--- config.mk ---
export PLATFORM = asap7
export DESIGN_NAME = stream_pack
export DESIGN_NICKNAME = d
export VERILOG_FILES = /design/src/rtl/stream_pack.sv
export SDC_FILE = /design/constraint.sdc
export NUM_CORES = 1
export LEC_CHECK = 0
export BUFFER_PORTS_ARGS = -buffer_cell BUFx2_ASAP7_75t_R
export CAP_MARGIN = 20
export CELL_PAD_IN_SITES_DETAIL_PLACEMENT = 1
export CELL_PAD_IN_SITES_GLOBAL_PLACEMENT = 1
export CORE_MARGIN = 1
export CORE_UTILIZATION = 39
export CORNER = TC
export CTS_CLUSTER_DIAMETER = 15
export DETAILED_ROUTE_END_ITERATION = 10
export GPL_TIMING_DRIVEN = 0
export PLACE_DENSITY_LB_ADDON = 0.15
export SKIP_CTS_REPAIR_TIMING = 1
export SYNTH_ARGS = -nofsm -noshare
export SYNTH_HDL_FRONTEND = slang
export SYNTH_SLANG_ARGS = --single-unit
export TNS_END_PERCENT = 5
--- constraint.sdc ---
# times in ps, capacitances in fF
create_clock -name clk -period 350 [get_ports clk]
set_clock_uncertainty 5 [all_clocks]
set_input_delay 70 -clock clk [delete_from_list [all_inputs] [get_ports clk]]
set_output_delay 70 -clock clk [all_outputs]
set_load 2 [all_outputs]
--- src/rtl/stream_pack.sv ---
// ============================================================================
// Module      : stream_pack
// Description : Output packer behind the stream controller. Each strobe
//               captures the addressed core's result word into a capture
//               stage. The word then goes into a small first-word-fall-through
//               FIFO, which drives an AXI-Stream style master port.
//               up_ready keeps a two-entry margin, so a beat issued while it
//               is high always finds space.
// Options     : define STREAM_PACK_CNT_EN to add the 16-bit pkt_cnt output.
//               It counts handshakes on last beats and wraps at 0xFFFF.
// Revision    : 1.0 - initial release
// ============================================================================
`default_nettype none

module stream_pack #(
  parameter int NCORE = 16,
  parameter int DW    = 32,
  parameter int DEPTH = 8
) (
  input  logic                clk,
  input  logic                rst,        // asynchronous, active-low
  input  logic                stream_v,
  input  logic [7:0]          stream_a,
  input  logic [NCORE*DW-1:0] core_data,
  output logic                up_ready,
  output logic                m_valid,
  output logic [DW-1:0]       m_data,
  output logic                m_last,
  input  logic                m_ready,
`ifdef STREAM_PACK_CNT_EN
  output logic [15:0]         pkt_cnt,
`endif
  output logic                err
);

  localparam int AW = $clog2(DEPTH);
  localparam int CW = AW + 1;

  // Capture stage
  logic          s1_v_q;
  logic [DW-1:0] s1_d_q;
  logic          s1_l_q;

  // FIFO state; each entry is {last, data}
  logic [DW:0]   mem_q [DEPTH];
  logic [AW-1:0] wptr_q, wptr_d;
  logic [AW-1:0] rptr_q, rptr_d;
  logic [CW-1:0] count_q, count_d;
  logic          err_q, err_d;

  // Beat selection and FIFO control
  logic          a_bad;
  logic [DW-1:0] sel_data;
  logic          sel_last;
  logic          push, pop, full, wr_en, drop;

  // Select the addressed core's word; out-of-range indices yield zero.
  always_comb begin
    sel_data = '0;
    a_bad    = (int'(stream_a) >= NCORE);
    sel_last = (int'(stream_a) == NCORE - 1);
    for (int k = 0; k < NCORE; k++) begin
      if (int'(stream_a) == k) sel_data = core_data[k*DW +: DW];
    end
  end

  // Register each strobed beat for one cycle before it enters the FIFO.
  always_ff @(posedge clk or negedge rst) begin
    if (!rst) begin
      s1_v_q <= 1'b0;
      s1_d_q <= '0;
      s1_l_q <= 1'b0;
    end else begin
      s1_v_q <= stream_v;
      if (stream_v) begin
        s1_d_q <= sel_data;
        s1_l_q <= sel_last;
      end
    end
  end

  assign push  = s1_v_q;
  assign pop   = m_valid & m_ready;
  assign full  = (count_q == CW'(DEPTH));
  // A simultaneous pop frees the slot that the push needs, even when full.
  assign wr_en = push & (~full | pop);
  assign drop  = push & full & ~pop;

  // Next-state for pointers, occupancy and the sticky error flag.
  always_comb begin
    wptr_d  = wr_en ? wptr_q + AW'(1) : wptr_q;
    rptr_d  = pop   ? rptr_q + AW'(1) : rptr_q;
    count_d = count_q;
    case ({wr_en, pop})
      2'b10:   count_d = count_q + CW'(1);
      2'b01:   count_d = count_q - CW'(1);
      default: count_d = count_q;
    endcase
    err_d = err_q | drop | (stream_v & a_bad);
  end

  // FIFO storage and control registers; reset clears every entry.
  always_ff @(posedge clk or negedge rst) begin
    if (!rst) begin
      for (int i = 0; i < DEPTH; i++) mem_q[i] <= '0;
      wptr_q  <= '0;
      rptr_q  <= '0;
      count_q <= '0;
      err_q   <= 1'b0;
    end else begin
      if (wr_en) mem_q[wptr_q] <= {s1_l_q, s1_d_q};
      wptr_q  <= wptr_d;
      rptr_q  <= rptr_d;
      count_q <= count_d;
      err_q   <= err_d;
    end
  end

  assign m_valid          = (count_q != '0);
  assign {m_last, m_data} = mem_q[rptr_q];
  assign err              = err_q;
  // The margin covers the capture stage; depends on registered state only.
  assign up_ready = rst &
                    ((CW'(count_q) + CW'(s1_v_q)) <= CW'(DEPTH - 2));

`ifdef STREAM_PACK_CNT_EN
  logic [15:0] pkt_cnt_q, pkt_cnt_d;

  assign pkt_cnt_d = (pop & m_last) ? pkt_cnt_q + 16'd1 : pkt_cnt_q;

  // Count completed packets; wraps naturally at 16 bits.
  always_ff @(posedge clk or negedge rst) begin
    if (!rst) pkt_cnt_q <= '0;
    else      pkt_cnt_q <= pkt_cnt_d;
  end

  assign pkt_cnt = pkt_cnt_q;
`endif

endmodule

`default_nettype wire
After elaboration in Yosys (flattened, before gate mapping)

Index checks and enable logic that the tools add are counted.
W data, S select, Z words.

Register bits after elaboration: 309
Input bits: 524
Output and inout bits: 36
Logic and storage cells: 83

Add/subtract/negate cells: 5
$lt $le $gt $ge: 5
Eq/ne operators: 18
Multiplexer cells: 23
Bitwise gates (word level): 13
Reductions and logical operators: 4

Operators with widths:

| operator              | number |
|---|---|
| $mux W32              | 16 |
| $bwmux W264           | 1 |
| $bmux W33 S3          | 1 |
| $demux W33 S3         | 1 |
| $mux W33              | 3 |
| $eq A8 B5 Y1 const B  | 8 |
| $eq A8 B4 Y1 const B  | 4 |
| $eq A8 B3 Y1 const B  | 2 |
| $eq A8 B2 Y1 const B  | 1 |
| $ge A4 B4 Y1 const B  | 2 |
| $ge A8 B5 Y1 const B  | 1 |
| $logic_not A8 Y1      | 1 |
| $not A3 Y4            | 2 |
| $pmux W4 S2           | 1 |
| $add A3 B1 Y3 const B | 2 |
| $and A1 B1 Y1         | 6 |
| $add A4 B1 Y4         | 1 |
| $add A4 B1 Y4 const B | 1 |
| $eq A4 B4 Y1 const B  | 1 |
| $le A4 B3 Y1 const B  | 1 |
| $lt A4 B1 Y1 const B  | 1 |
| $reduce_bool A4 Y1    | 1 |
| $sub A4 B1 Y4 const B | 1 |
| $or A1 B1 Y1          | 3 |
| 5 further kinds       | 6 |

Logic depth before layout (Yosys ltp)

Depth after elaboration: 17
Mapped depth: 10
Mapped depth without buffers: 10

Worst setup path after synthesis

OpenSTA, ideal clock, no wires.

Kind: input port to flip-flop
Start point: in stream_a[5]
End point: reg s1_d_q[30]
Setup time: 8.5 ps
Arrival time: 349.4 ps
Data required time: 336.5 ps
Slack: -12.9 ps
Stages: 8
Path buffers: 1
Path through: OR4x2 OR4x2 BUFx6f OA222x2 AO211x2 AO221x1 AO221x1 OA211x2

Cells in the longest elaborated chain, start to end: 17
Elaborated cells between the ends (all ways): 32
Classes of those cells: eq/ne (15); mux (16); reduce/logical (1)

RTL lines:

| element                | RTL line | source |
|---|---|---|
| start, declared        | 23       | `input logic [7:0] stream_a,` |
| $logic_not A8 Y1       | 63       | `if (int'(stream_a) == k) sel_data = core_data[k*DW +: DW];` |
| $mux W32 (15 in a row) | 63       |  |
| $mux W32 *             | 63       |  |
| end signal, assigned   | 76       | `s1_d_q <= sel_data;` |
| end, declared          | 41       | `logic [DW-1:0] s1_d_q;` |

Every way passes the cells marked *; elsewhere a longest branch is shown, timed or not.
A chain may end at the register's enable or synchronous reset.

Worst setup path in the final report

Start point: reg rptr_q[1]
End point: out m_data[5]

Cells in the longest elaborated chain, start to end: 4

RTL lines:

| element                                     | RTL line | source |
|---|---|---|
| start, declared                             | 47       | `logic [AW-1:0] rptr_q, rptr_d;` |
| start signal, assigned                      | 113      | `rptr_q <= rptr_d;` |
| $not A3 Y4 (implied by the code)            | 120      | `assign {m_last, m_data} = mem_q[rptr_q];` |
| $bmux W33 S3                                | 120      |  |
| $mux W33 (implied by the code) (2 in a row) | 120      |  |
| end, declared                               | 27       | `output logic [DW-1:0] m_data,` |

No other way between the ends. The select of a mux whose other input is x is not followed.

==> reports/metrics.cfg <==
[outcome]
violations = setup timing
status = complete, but fails checks

[layout]
finalNetCount = 3638
n_antenna_cell = 0
final_cell_area_sq_um = 376
mostFrequentLayoutCells = 741 x BUFx2, 309 x DFFASRHQNx1, 309 x TIEHIx1
final_cells = 3380
final_common_cell = BUFx2
syn2layout_area_growth_pct = 24.4
drive_gt1_share_pct = 50.7

[floorplan]
initial_core_util_pct = 39.5
die_h_um = 29.8
num_rows = 102
core-area_sq_um = 764
io_pins = 560
die_w_um = 29.8
dieArea_sq_um = 890

[timing]
slew_violations = 0
tns_ps = -13480
setup_viol = 304
rsz0062_at_grt = yes
timing.final.crit_share_pct = 124
hold_viol_final = 0
worst_slack_ps = -85.0
min_period_ps = 435
fmax_ghz = 2.30
relSlewSlack_pct = 32.7
max_slew.worst_pin.slew_ps = 215

[route]
dr.pass1.iters = 4
wl_m3_um = 6110
wl_m2_um = 3750
m4_length_um = 1550
wl_um = 12200
wl_per_cell_um = 3.61
drc = 0
drtIter0Drc = 584
ant_nets = 0
vias_per_cell = 8.16
dr_total_vias = 27600

[global_route]
grt_max_degree = 94
grt_pass1_wl_um = 17000
grt-ovfl-total = 0
grt_usage_pct = 15.9
grt_pass1_vias = 25800

[pwr]
power_mw = 6.23
powerDensity_nw_per_um2 = 16600
power.leakage_nw = 292
ir_drop_mv = 5.94

[place]
place_congestion = 0.659
place_inst = 3337
place_area_sq_um = 365
io_buffers = 558
dp_hpwl_um = 10100

[logic_synthesis]
mappedNetlistArea_sq_um = 302
synthCells = 2212
avgSynthCellArea_sq_um = 0.137
ys_seq_area_share_pct = 38.8
synth_seq_cells = 309
yosysWarnings = 1
yosysUniqueCellTypes = 31

[clocking]
clock-root-buffer = BUFx8
cts_tree = done
clockBufferDepth = 3
cts-buffers-inserted = 18
numClockSinks = 309
clk_pin_slew_ps = 21
clock_latency_ps = 91
ctsHtreeMaxLevel = 1

[critical_path]
critPathLaunchType = flop
cp-end-kind = primary output
critPathKind = reg -> out
cp_data_arrival_time_ps = 360
critPathMaxFanout = 10
critPathRequiredTime_ps = 275

[min_path]
hp-class = in -> reg

[flow_run]
drv_cap = 0

-- metrics by stage --
step | util [%] | hold slack, ps | setup WS [ps]
6_report | 49.1 | 8.04 | -85.0
5_1_grt | 49.1 | 4.64 | -93.6
2_1_floorplan | - | 43.8 | -8.21
3_5_place_dp | 47.8 | 51.7 | -84.0
3_3_place_gp | 47.6 | 51.7 | -480
4_1_cts | 48.7 | -18.6 | -130
-- layout make-up --
class | count | area, sq um
multi-input cells | 1540 | 162
inverters | 139 | 6.12
tie cells | 309 | 13.5
plain buffers | 223 | 18.6
fillers | 5334 | 389
clock inverters | 4 | 0.335
clock buffers | 28 | 6.91
flip-flops and latches | 309 | 117
repair buffers | 572 | 43.2
well taps | 256 | 7.46
-- synth_stat cells --
cell type / count / area [sq um]
AND2x2: 153 / 13.4
AND3x1: 49 / 4.29
AO211x2: 18 / 4.20
AO21x1: 177 / 15.5
AO221x1: 54 / 7.87
AO222x2: 31 / 5.42
AO22x1: 2 / 0.262
AO32x1: 17 / 1.98
AOI211x1: 3 / 0.525
AOI21x1: 98 / 11.4
BUFx2: 216 / 15.7
BUFx3: 5 / 0.437
BUFx6f: 2 / 0.292
DFFASRHQNx1: 309 / 117
FAx1: 2 / 0.408
INVx1: 139 / 6.08
NAND2x1: 247 / 21.6
NOR2x1: 15 / 1.31
NOR3x1: 2 / 0.321
OA211x2: 129 / 15.0
OA21x2: 304 / 31.0
OA222x2: 56 / 9.80
OA22x2: 3 / 0.437
OAI21x1: 34 / 3.97
OR2x2: 49 / 4.29
OR3x1: 82 / 7.17
OR4x1: 2 / 0.204
OR4x2: 2 / 0.233
OR5x1: 4 / 0.467
TIEHIx1: 1 / 0.0437
XNOR2x2: 7 / 1.12
-- state kept, by name (all words and copies together), names as in the netlist --
register and count:
wptr_q 3, mem_q 264, push 1, count_q 4
s1_d_q 32, err 1, rptr_q 3, s1_l_q 1
-- worst paths after layout --
path / start / end / slack, ps / cells past startpoint
min in group asynchronous: rst / mem_q[45] / 18 / 3
max reg2reg: count_q[2] / mem_q[163] / -75 / 8
max: rptr_q[1] / m_data[5] / -85 / 6
min: stream_v / push / 8 / 2
min reg2reg: mem_q[47] / mem_q[47] / 51 / 1
max in group asynchronous: rst / mem_q[63] / 133 / 5
-- critical path, stage by stage, from the launching register on --
cell	delay, ps
DFFASRHQNx1	74
INVx2	17
BUFx2	43
OA211x2	53
OR3x1	36
OA21x2	23
BUFx2	22
-- routing by layer --
layer / track usage (%) / part of all wire [%]
M3: 34.5 / 50
M2: 30.4 / 31
M5: 6.17 / 6.5
M7: 0 / 0
M4: 6.68 / 13
M6: 0 / 0.033
-- where the power goes --
part           switching (mW)  internal [mW]
registers               0.340           1.75
logic                    1.64           1.71
clock network           0.380          0.414
-- kinds of logic (layout without fill, tap and decap cells) --
logic type                 count (synthesis)  in the layout  share of synthesized area, %
AOI/OAI and AO/OA                        926            926                          35.6
xor gates and xnor gates                   7              7                         0.372
adders and majority gates                  2              2                         0.135
buffers and inverters                    362            966                          7.47
DFF                                      309            309                          38.8
other                                      1            309                        0.0145
and+or+nand+nor                          605            605                          17.6
No activity file was read; power rests on OpenSTA's default activity.
